<file path="src/rtl/fifo_digital_pkg.sv">
// Shared types and sizing helpers for the fifo_digital valid/ready FIFO.
package fifo_digital_pkg;

    typedef enum logic [1:0] {
        OP_NOP  = 2'b00,
        OP_POP  = 2'b01,
        OP_PUSH = 2'b10,
        OP_BOTH = 2'b11
    } op_e;

    // Width of an occupancy counter able to hold 0..depth inclusive.
    function automatic int unsigned clog2_occ(input int unsigned depth);
        return $clog2(depth + 1);
    endfunction

    // Width of a pointer addressing 0..depth-1 (at least one bit).
    function automatic int unsigned ptr_w(input int unsigned depth);
        return (depth > 1) ? $clog2(depth) : 1;
    endfunction

endpackage

</file>
<file path="src/rtl/fifo_digital_ptr.sv">
// Wrapping pointer register for fifo_digital; counts 0..depth-1 with explicit wrap,
// so any depth is supported without power-of-two masking.
module fifo_digital_ptr
    import fifo_digital_pkg::*;
#(
    parameter int unsigned depth = 4,
    localparam int unsigned PW = ptr_w(depth)
) (
    input  logic          clk,
    input  logic          rst_n,
    input  logic          clr,
    input  logic          inc,
    output logic [PW-1:0] ptr
);

    logic [PW-1:0] ptr_q;
    logic [PW-1:0] ptr_d;

    always_comb begin
        ptr_d = ptr_q;
        if (clr) begin
            ptr_d = '0;
        end else if (inc) begin
            ptr_d = (ptr_q == PW'(depth - 1)) ? '0 : ptr_q + PW'(1);
        end
    end

    always_ff @(posedge clk or negedge rst_n) begin
        if (!rst_n) begin
            ptr_q <= '0;
        end else begin
            ptr_q <= ptr_d;
        end
    end

    assign ptr = ptr_q;

endmodule

</file>
<file path="src/rtl/fifo_digital.sv">
// First-word-fall-through valid/ready FIFO buffering emulator samples.
// Optional sticky ovf/udf flags are built when FIFO_DIGITAL_FLAGS_EN is defined.
module fifo_digital
    import fifo_digital_pkg::*;
#(
    parameter int unsigned      width = 1,
    parameter int unsigned      depth = 4,
    parameter logic [width-1:0] init  = '0
) (
    input  logic                         clk,
    input  logic                         rst_n,
    input  logic                         clr,
    input  logic [width-1:0]             in_data,
    input  logic                         in_valid,
    output logic                         in_ready,
    output logic [width-1:0]             out_data,
    output logic                         out_valid,
    input  logic                         out_ready,
    output logic [clog2_occ(depth)-1:0]  count
`ifdef FIFO_DIGITAL_FLAGS_EN
    ,
    output logic                         ovf,
    output logic                         udf
`endif
);

    localparam int unsigned CW = clog2_occ(depth);
    localparam int unsigned PW = ptr_w(depth);

    logic [width-1:0] mem_q [depth];
    logic [CW-1:0]    count_q;
    logic [CW-1:0]    count_d;
    logic [PW-1:0]    wr_ptr;
    logic [PW-1:0]    rd_ptr;
    logic             push;
    logic             pop;
    op_e              op;

    assign in_ready  = (count_q != CW'(depth));
    assign out_valid = (count_q != '0);
    assign push      = in_valid & in_ready;
    assign pop       = out_valid & out_ready;
    assign op        = op_e'({push, pop});
    assign out_data  = out_valid ? mem_q[rd_ptr] : init;
    assign count     = count_q;

    fifo_digital_ptr #(.depth(depth)) u_wr_ptr (
        .clk   (clk),
        .rst_n (rst_n),
        .clr   (clr),
        .inc   (push),
        .ptr   (wr_ptr)
    );

    fifo_digital_ptr #(.depth(depth)) u_rd_ptr (
        .clk   (clk),
        .rst_n (rst_n),
        .clr   (clr),
        .inc   (pop),
        .ptr   (rd_ptr)
    );

    // Storage is intentionally not reset; occupancy alone defines validity.
    always_ff @(posedge clk) begin
        if (push && !clr) begin
            mem_q[wr_ptr] <= in_data;
        end
    end

    always_comb begin
        count_d = count_q;
        if (clr) begin
            count_d = '0;
        end else begin
            case (op)
                OP_PUSH: count_d = count_q + CW'(1);
                OP_POP:  count_d = count_q - CW'(1);
                default: count_d = count_q;
            endcase
        end
    end

    always_ff @(posedge clk or negedge rst_n) begin
        if (!rst_n) begin
            count_q <= '0;
        end else begin
            count_q <= count_d;
        end
    end

`ifdef FIFO_DIGITAL_FLAGS_EN
    logic ovf_q;
    logic ovf_d;
    logic udf_q;
    logic udf_d;

    // Sticky error flags: refused offers and requests against an empty FIFO.
    always_comb begin
        ovf_d = ovf_q | (in_valid & ~in_ready);
        udf_d = udf_q | (out_ready & ~out_valid);
        if (clr) begin
            ovf_d = 1'b0;
            udf_d = 1'b0;
        end
    end

    always_ff @(posedge clk or negedge rst_n) begin
        if (!rst_n) begin
            ovf_q <= 1'b0;
            udf_q <= 1'b0;
        end else begin
            ovf_q <= ovf_d;
            udf_q <= udf_d;
        end
    end

    assign ovf = ovf_q;
    assign udf = udf_q;
`endif

endmodule

</file>
<file path="config.mk">
export PLATFORM = ihp-sg13g2
export DESIGN_NAME = fifo_digital
export DESIGN_NICKNAME = d
export VERILOG_FILES = /design/src/rtl/fifo_digital_pkg.sv /design/src/rtl/fifo_digital_ptr.sv /design/src/rtl/fifo_digital.sv
export SDC_FILE = /design/constraint.sdc
export NUM_CORES = 1
export LEC_CHECK = 0
export BUFFER_PORTS_ARGS = -buffer_cell sg13g2_buf_2
export CORE_AREA = 18 18 81 84
export DETAILED_ROUTE_END_ITERATION = 10
export DIE_AREA = 0 0 99 102
export GPL_ROUTABILITY_DRIVEN = 0
export MAX_ROUTING_LAYER = Metal4
export PLACE_DENSITY = 0.55
export RECOVER_POWER = 25
export SYNTH_ARGS = -nofsm -noshare
export SYNTH_HDL_FRONTEND = slang
export SYNTH_HIERARCHICAL = 1
export SYNTH_SLANG_ARGS = --single-unit
</file>
<file path="constraint.sdc">
create_clock -name clk -period 1.8 [get_ports clk]
set_input_delay 0.18 -clock clk [delete_from_list [all_inputs] [get_ports clk]]
set_output_delay 0.18 -clock clk [all_outputs]
set_load 0.005 [all_outputs]
</file>
==> Word-level counts from Yosys, hierarchy flattened <==
Memory sizes are Yosys's and may differ from the RTL's.
Cells that the tools add are included.
{ "word_totals": {"n_memories": 1, "ram_bits": 4, "out_inout_bits": 6, "word_cells": 32, "ff_bits": 7, "inputBits": 6} }
{ "mem_list": {"columns": ["memory", "words", "width", "rd", "rd_ports_with_merged_regs", "write_ports", "line", "text"], "rows": [
  ["mem_q", 4, 1, 1, 0, 1, "fifo_digital.sv:30", "logic [width-1:0] mem_q [depth];"]
]} }
{ "classes": {"addsub": 4, "reduce_logical": 6, "n_eq_ne": 5, "muxes": 11, "bitwise": 2} }
{ "ops": {"columns": ["cell", "count"], "rows": [
  ["$mux W2", 6],
  ["$eq A2 B2 Y1 const B", 3],
  ["$pmux W3 S2", 1],
  ["$reduce_bool A3 Y1", 2],
  ["$add A2 B1 Y2 const B", 2],
  ["$reduce_bool A2 Y1", 2],
  ["$add A3 B1 Y3 const B", 1],
  ["$mux W1", 3],
  ["$mux W3", 1],
  ["$ne A3 B3 Y1 const B", 1],
  ["$sub A3 B1 Y3 const B", 1],
  ["$and A1 B1 Y1", 2],
  ["$eq A2 B1 Y1 const B", 1],
  ["$logic_and A1 B1 Y1", 1],
  ["$logic_not A1 Y1", 1]
]} }

==> Longest topological paths before layout <==
Gate-level depths: netlist of run 1.
{ "logic_depth": {"depth_word": 5, "ltp_mapped": 4, "mapped_depth_nobuf": 4} }

==> By module <==
Netlist of run 1, hierarchy kept.
{ "modules_own_cells": {"columns": ["mod", "cells_per_inst", "n_inst", "area_per_inst_um2", "seq_area_each_um2"], "rows": [
  ["fifo_digital", 50, 1, 809.2, 342.9],
  ["fifo_digital_ptr", 8, 2, 165.1, 98.0]
]} }

==> Least setup slack after synthesis of run 1 <==
OpenSTA, ideal clock, no wires.
{ "synth_path": {"kind": "flip-flop to flip-flop", "start": "reg count_q[1] (netlist: count[1])", "end": "reg u_rd_ptr.ptr_q[1] (netlist: u_rd_ptr/ptr[1])", "path_stages_with_launch": 5, "slack_ps": 996, "t_required_ps": 1678, "setup_ps": 122, "t_arrival_ps": 683, "period_less_slack_ps": 804, "n_path_buf": 0, "cell_sequence": "dfrbpq_1 nor3_1 nor2b_1 nand2_2 mux2_1"} }
{ "synth_between": {"elab_chain_len": 3} }
{ "synth_rtl": {"columns": ["item", "line", "text"], "rows": [
  ["start: declaration", "fifo_digital.sv:31", "logic [CW-1:0] count_q;"],
  ["start signal: assignment", "fifo_digital.sv:87", "count_q <= count_d;"],
  ["$reduce_bool A3 Y1", "fifo_digital.sv:40", "assign out_valid = (count_q != '0);"],
  ["$and A1 B1 Y1", "fifo_digital.sv:42", "assign pop = out_valid & out_ready;"],
  ["via pop", "fifo_digital.sv:36", "logic pop;"],
  ["$reduce_bool A2 Y1 (no source line)", null, null],
  ["end signal: assignment", "fifo_digital_ptr.sv:32", "ptr_q <= ptr_d;"],
  ["end: declaration", "fifo_digital_ptr.sv:16", "logic [PW-1:0] ptr_q;"]
]} }
The timed path passes the listed nets, and every way through them passes these cells.
A chain may end at the register's enable or synchronous reset.

==> Worst setup path after layout of run 1 <==
{ "layout_path": {"start": "reg u_rd_ptr.ptr_q[0] (netlist: u_rd_ptr/ptr[0])", "end": "out out_data"} }
{ "layout_between": {"elab_chain_len": 2} }
{ "layout_rtl": {"columns": ["item", "line", "text"], "rows": [
  ["$mem_v2 Z4 W1", null, null],
  ["$mux W1", "fifo_digital.sv:44", "assign out_data = out_valid ? mem_q[rd_ptr] : init;"],
  ["end: declaration", "fifo_digital.sv:16", "output logic [width-1:0] out_data,"]
]} }
No other way between the ends.

==> impl_metrics.ini, run 1 <==
[status]
outcome = finished, final reports clean

[clocking]
cts_buffers = 3
ctsResizeCount = 0
clk_pin_slew_ps = 70
postCtsSetupBuffers = 0
cts_root_buf = buf_2
cts_buffer_depth = 2
cts_tree = built
clock_sinks = 11
htreeDepth = 1
clkLatencyLatePin_ps = 160
postCtsHoldBufs = 0

[die]
initial_core_util_pct = 28.4
die_y_um = 102
io_pins = 12
core_area_um2 = 4010
taps = 0
dieArea_um2 = 10100
row_count = 17
die_x_um = 99

[power_and_ir_drop]
total_power_mw = 0.545
p_leak_nw = 173
peakVddDrop_uv = 1120
power_density_nw_per_um2 = 415

[timing]
fmax_mhz = 981
rsz0062_at_grt = false
timing.final.crit_share_pct = 56.6
setup_ws_ps = 781
drv_fanout = 0
worstMarginPinSlew_ps = 207
min_period_ps = 1020
slew_headroom_pct = 91.8
finalSetupViolCount = 0
maxSlewViolCount = 0
hold_violations = 0
tns_ps = 0
finClkSkew_ps = 4.11

[grt]
grt_max_degree = 9
grt_antenna_before_repair = 0
track_usage_pct = 4.02
overflow = 0
grt_pass1_wl_mm = 3.16
grt_pass1_vias = 556

[critical_path]
cp.required_ps = 1620
crit_path_cell_trace = mux4_1 -> nor2b_1 -> buf_2
cp_slowest_cell = mux4_1
cp-start-kind = flip-flop
critPathMaxFanout = 3
cp_slowest_stage_delay_ps = 260
critPathCaptureType = output pin
critical_path_class = flip-flop to output pin
cp.arrival_ps = 840

[route]
drt_iter0_markers = 51
wire_per_inst_um = 22.0
drtAntennaViolNets = 0
wl_mm = 1.91
first_pass_iters = 4
via_per_inst = 5.79
via_count = 504
drc_errors = 0

[hold_path]
hold_path_class = primary input to flip-flop

[yosys]
yosysWarnings = 5
ys_ff_latch = 11
synthCells = 66
synth_area_um2 = 1140
synth-seq-area-share_pct = 47.3
yosys.cell_types.count = 21
syn_avg_cell_area_um2 = 17.3

[place]
port_buffers = 11
hpwl_mm = 1.48
pre_cts_ws_ps = 896
dp.cells = 83

[flow_run]
maxCapViolCount = 0

[final_layout]
num-nets-final = 94
syn_to_final_growth_pct = 15.3
final_cell_count_no_fill = 87
fillCellCount = 266
diodes = 0
drive_above_1_share_pct = 23.0
multi_input_area_um2 = 561
regArea_um2 = 539
[synthesized netlist by cell type]
cell type / n / area [um^2]
o21ai_1: 3 / 27.2
nand2_2: 3 / 32.7
tiehi: 1 / 7.26
mux2_1: 6 / 109
nor2_1: 7 / 50.8
dfrbpq_1: 11 / 539
nor3_2: 1 / 16.3
nand4_1: 4 / 43.5
nand2_1: 2 / 14.5
nor2_2: 2 / 21.8
nor2b_1: 7 / 63.5
and2_1: 1 / 9.07
nor4_1: 1 / 10.9
xnor2_1: 2 / 29.0
and3_1: 2 / 25.4
mux4_1: 1 / 38.1
inv_4: 1 / 10.9
a221oi_1: 1 / 14.5
inv_1: 4 / 21.8
nor3_1: 3 / 27.2
a21oi_1: 3 / 27.2
[layer usage]
metal	vias to the layer above	global-route usage, %	routed length [um]
Metal2	222	6.35	943
Metal3	6	5.35	963
Metal4	0	0	5
Metal5	-	-	0
Metal1	276	-	-
[final timing paths]
check | depth (start not counted) | slack [ps] | startpoint | end
setup / recovery | 3 | 780 | u_rd_ptr/ptr[0] | out_data
hold / removal | 3 | 220 | clr | count[1]
setup reg to reg | 5 | 880 | count[2] | u_rd_ptr/ptr[1]
hold reg to reg | 1 | 330 | mem_q[2] | mem_q[2]
max in group asynchronous | 1 | 1430 | rst_n | u_wr_ptr/ptr[1]
min in group asynchronous | 1 | 350 | rst_n | count[1]
[sequential cells by signal (all words and copies together) (netlist names)]
name / flops
mem_q: 4
u_wr_ptr/ptr: 2
count: 3
u_rd_ptr/ptr: 2
[power breakdown]
part | switching, mW | internal [mW]
Combinational | 0.0283 | 0.0406
Clock | 0.0511 | 0.0350
Sequential | 0.0177 | 0.372
Total | 0.0971 | 0.447
[placed cells by master (no fill, tap or decap), drive strengths merged]
cell / count
buf: 17
dfrbpq: 11
nor2: 9
nor2b: 7
mux2: 6
inv: 6
nand2: 5
nand4: 4
tiehi: 4
nor3: 4
a21oi: 3
o21ai: 3
and3: 2
xnor2: 2
mux4: 1
a221oi: 1
and2: 1
nor4: 1
[critical path, delay by kind of cell, from the launching register on]
kind | cells | cell delay [ps]
muxes | 1 | 260
and+or+nand+nor | 1 | 80
DFF | 1 | 250
buffers and inverters | 1 | 90
[logic make-up after synthesis]
group                  after synthesis  share of synthesized area (%)
XOR/XNOR                             2                           2.55
buffers and inverters                5                           2.87
AND/OR/NAND/NOR                     33                           27.7
AO/OA/AOI/OAI                        7                           6.05
flip-flops                          11                           47.3
other                                1                          0.637
multiplexers                         7                           12.9
[layout make-up]
cell class                      count  share of cell area (%)
Multi-Input combinational cell     49                    42.7
Sequential cell                    11                    41.0
Timing Repair Buffer               14                    9.12
Inverter                            5                    2.49
Tie cell                            4                    2.21
Clock buffer                        3                    2.07
Clock inverter                      1                   0.414
[metrics by stage]
stage / hold WS [ps] / cell area (um^2) / utilization, %
3_5_place_dp: 311 / 1280 / 32.0
4_1_cts: 210 / 1320 / 32.8
2_1_floorplan: 233 / 1160 / -
5_1_grt: 209 / 1310 / 32.8
3_3_place_gp: 314 / 1280 / 32.0
6_report: 222 / 1310 / 32.8
Note: power is estimated with default switching activity, not from simulation.
==> inputs of run 2 (changes only) <==
==> constraint.sdc (replaced) <==
create_clock -name clk -period 1.05 [get_ports clk]
set_input_delay 0.105 -clock clk [delete_from_list [all_inputs] [get_ports clk]]
set_output_delay 0.105 -clock clk [all_outputs]
set_load 0.005 [all_outputs]
==> impl_metrics.ini, run 2 (synthesized netlist as in run 1, its figures left out) <==
[clocking]
clk_pin_slew_ps = 80
cts_buffer_depth = 2
ctsResizeCount = 0
cts_tree = built
clock_sinks = 11
cts_buffers = 3
htreeDepth = 1
postCtsHoldBufs = 0
cts_root_buf = buf_2
clkLatencyLatePin_ps = 170
postCtsSetupBuffers = 0

[route]
drt_iter0_markers = 33
wl_mm = 1.91
wl_metal3_um = 981
drc_errors = 0
via_per_inst = 5.82
first_pass_iters = 4
via_count = 506
dr_wl_metal4_um = 13
drt-metal2-wl_um = 918
drtAntennaViolNets = 0
wire_per_inst_um = 22.0

[final_layout]
diodes = 0
final_cell_mix = buf_2 (13), dfrbpq_1 (11), nor2b_1 (7), nor2_1 (7), mux2_1 (6)
drive_above_1_share_pct = 23.0
top_register = mem_q
largest_register_ffs = 4
num-nets-final = 94
layout_commonest_cell = buf_2
syn_to_final_growth_pct = 15.3

[hold_path]
hold_path_class = primary input to flip-flop
hold_start = clr
holdPathStages = 3

[die]
dieArea_um2 = 10100
core_area_um2 = 4010
taps = 0
row_count = 17
io_pins = 12
die_y_um = 102
initial_core_util_pct = 28.4
die_x_um = 99

[place]
port_buffers = 11
pre_cts_ws_ps = 208

[flow_run]
maxCapViolCount = 0

[critical_path]
r2r_end = u_rd_ptr/ptr[1]
critPathCaptureType = output pin
cp.required_ps = 940
crit_end = out_data
critical_path_class = flip-flop to output pin
cp-start-kind = flip-flop
reg2reg_depth = 4
crit_start = u_rd_ptr/ptr[0]
critPathMaxFanout = 3
cp.arrival_ps = 850
r2r-start = count[0]
reg2reg_slack_ps = 190

[timing]
slew_headroom_pct = 91.5
hold_violations = 0
fmax_mhz = 1050
rsz0062_at_grt = false
holdWs_ps = 128
tns_ps = 0
min_period_ps = 953
finalSetupViolCount = 0
finClkSkew_ps = 11.8
timing.final.crit_share_pct = 90.7
maxSlewViolCount = 0
setup_ws_ps = 97.4
drv_fanout = 0
worstMarginPinSlew_ps = 213

[power_and_ir_drop]
p_leak_nw = 173
peakVddDrop_uv = 5360
power_density_nw_per_um2 = 712

[grt]
grt_pass1_wl_mm = 3.12
grt_antenna_before_repair = 0
track_usage_pct = 4.06
grt_max_degree = 9
grt_pass1_vias = 534
overflow = 0

[status]
outcome = finished, final reports clean
run 2: cell counts in the layout (fill, tap and decap cells not counted):
Identical to the previous run, type by type.
run 2: worst max-delay path, stage by stage (launching register included):
cell and delay (ps):
dfrbpq_1 260, mux4_1 250, nor2b_1 80, buf_2 80
run 2: worst min path at each step:
stage	endpoint	slack (ps)
3_3_place_gp	mem_q[2]	320
5_1_grt	count[1]	120
6_report	count[1]	130
4_1_cts	count[1]	120
2_1_floorplan	count[0]	160
3_5_place_dp	mem_q[2]	310
run 2: where the power goes:
part | switching, mW | internal, mW
clock network | 0.0933 | 0.0602
registers | 0.0278 | 0.637
logic | 0.0483 | 0.0696
run 2: layout make-up:
type                    instances  area, um^2
fillers                       271        2700
multi-input cells              49         561
flip-flops and latches         11         539
repair buffers                 14         120
inverters                       5        32.7
tie cells                       4        29.0
clock buffers                   3        27.2
clock inverters                 1        5.44
run 2: metrics by stage:
step	cell area [um^2]	power [mW]	std cells	util, %
final	1310	0.936	87	32.8
after global routing	1310	0.982	87	32.8
after CTS	1320	0.947	87	32.8
after detailed placement	1280	0.796	83	32.0
after global placement	1280	0.797	83	32.0
after floorplan	1160	0.750	69	-
run 2: metal layers:
metal   up-vias  part of all wire [%]  global-route usage (%)
Metal3        6                    51                    5.50
Metal2      225                    48                    6.30
Metal4        0                  0.68                       0
Metal5        -                     0                       -
Metal1      275                     -                       -
==> inputs of run 3 (changes only) <==
--- a/config.mk
+++ b/config.mk
@@ -13,6 +13,7 @@
 export MAX_ROUTING_LAYER = Metal4
 export PLACE_DENSITY = 0.55
 export RECOVER_POWER = 25
+export SETUP_SLACK_MARGIN = 0.4
 export SYNTH_ARGS = -nofsm -noshare
 export SYNTH_HDL_FRONTEND = slang
 export SYNTH_HIERARCHICAL = 1
==> impl_metrics.ini, run 3 (synthesized netlist as in run 1, its figures left out) <==
[final_layout]
diodes = 0
top_register = mem_q
stdcell_area_um2 = 1530
layout_commonest_cell = buf_2
syn_to_final_growth_pct = 34.1
num-nets-final = 107
drive_above_1_share_pct = 36.0
final_cell_mix = buf_2 (14), buf_1 (11), dfrbpq_1 (7)
fillCellCount = 271
largest_register_ffs = 4

[clocking]
clock_sinks = 11
cts_root_buf = buf_2
clk_pin_slew_ps = 70
cts_tree = built
cts_buffer_depth = 2
clkLatencyLatePin_ps = 170
htreeDepth = 1
postCtsHoldBufs = 0
cts_buffers = 3

[critical_path]
cp.buffers_inverters = 1
crit_end = out_data
cp.arrival_ps = 750
critPathMaxFanout = 2
cp_slowest_stage_delay_ps = 220
r2r-start = count[0]
cp.required_ps = 940
reg2reg_depth = 4
crit_start = u_rd_ptr/ptr[0]
crit_family = flip-flops
critical_path_class = flip-flop to output pin
cp_slowest_cell = dfrbpq_2
critPathCaptureType = output pin
cp.depth = 3
reg2reg_slack_ps = 230
r2r_end = count[1]
cp-start-kind = flip-flop
crit_path_cell_trace = mux4_1 -> nor2b_1 -> buf_2

[route]
drt_iter0_markers = 29
first_pass_iters = 4
drtAntennaViolNets = 0
drc_errors = 0
via_count = 570
wl_mm = 2.15
wire_per_inst_um = 21.5
via_per_inst = 5.70

[die]
die_y_um = 102
dieArea_um2 = 10100
io_pins = 12
row_count = 17
taps = 0
die_x_um = 99
core_area_um2 = 4010
initial_core_util_pct = 28.4

[timing]
setup_ws_ps = 193
min_period_ps = 857
fmax_mhz = 1170
drv_fanout = 0
maxSlewViolCount = 0
slew_headroom_pct = 91.5
rsz0062_at_grt = true
tns_ps = 0
hold_violations = 0
finClkSkew_ps = 5.82
finalSetupViolCount = 0
worstMarginPinSlew_ps = 213
timing.final.crit_share_pct = 81.6

[power_and_ir_drop]
p_comb_share_pct = 15.1
p_switching_mw = 0.173
p_leak_nw = 162
p_seq_share_pct = 69.3
peakVddDrop_uv = 832
power.share.switching_pct = 18.1
power_density_nw_per_um2 = 628
internal_power_mw = 0.787
p_clk_share_pct = 15.6

[grt]
track_usage_pct = 4.32
grt_max_degree = 9
grt_pass1_wl_mm = 3.39
grt_antenna_before_repair = 0
grt_pass1_vias = 560
overflow = 0

[flow_run]
maxCapViolCount = 0

[place]
pre_cts_ws_ps = 257
port_buffers = 11
dpl_cell_area_um2 = 1300
hpwl_mm = 1.50

[status]
outcome = finished, final reports clean

[hold_path]
hold_path_class = primary input to flip-flop
run 3: changes by cell type in the layout (fill, tap and decap cells not counted), moves of 2 or more:
cell      change
buf_1         +7
buf_8         +4
dfrbpq_1      -4
dfrbpq_2      +4
nor3_1        -2
nor3_2        +2
run 3: power groups by stage:
stage | Sequential, mW | Combinational (mW) | Clock (mW)
after floorplan | 0.671 | 0.0833 | 0
after global routing | 0.671 | 0.160 | 0.171
after detailed placement | 0.680 | 0.119 | 0
after global placement | 0.680 | 0.117 | 0
final | 0.665 | 0.145 | 0.150
after CTS | 0.669 | 0.131 | 0.153
run 3: cell type report:
class | count | area, um^2 | area share (%)
flip-flops and latches | 11 | 546 | 35.7
repair buffers | 27 | 288 | 18.9
tie cells | 4 | 29.0 | 1.90
inverters | 5 | 32.7 | 2.14
multi-input cells | 49 | 599 | 39.2
clock inverters | 1 | 5.44 | 0.356
clock buffers | 3 | 27.2 | 1.78
run 3: worst min path at each step:
stage                   from       end  slack (ps)  depth (start not counted)
floorplan                clr  count[0]         160                          1
finish               in_data  mem_q[2]         140                          2
detailed placement  mem_q[1]  mem_q[1]         310                          1
CTS                  in_data  mem_q[2]         140                          2
global route         in_data  mem_q[2]         130                          2
global placement    mem_q[2]  mem_q[2]         310                          1
run 3: metal layers:
metal / GRT usage, % / up-vias / routed length (um)
Metal2: 8.84 / 255 / 1280
Metal5: - / - / 0
Metal1: - / 303 / -
Metal4: 0 / 0 / 67
Metal3: 4.16 / 12 / 799
run 3: repair_timing:
| item | in CTS | in global routing |
|---|---|---|
| gates cloned | 0 | 0 |
| setup buffers | 6 | 7 |
| setup endpoints to repair | 16 | 17 |
| pin swaps | 8 | 4 |
| resized for setup | 9 | 4 |
run 3: per-stage QoR:
step                instances  util, %  hold slack [ps]  power (mW)
detailed placement         83     32.4              312       0.799
finish                    100     38.1              143       0.960
CTS                        93     35.9              141       0.953
global placement           83     32.4              313       0.797
global route              100     38.1              135        1.00
floorplan                  69        -              158       0.754
run 3: worst register-to-register path: stages, from the launching register on:
cell and delay, ps:
dfrbpq_2 230, buf_1 120, nor2b_1 60, a221oi_1 160, nor2b_1 140
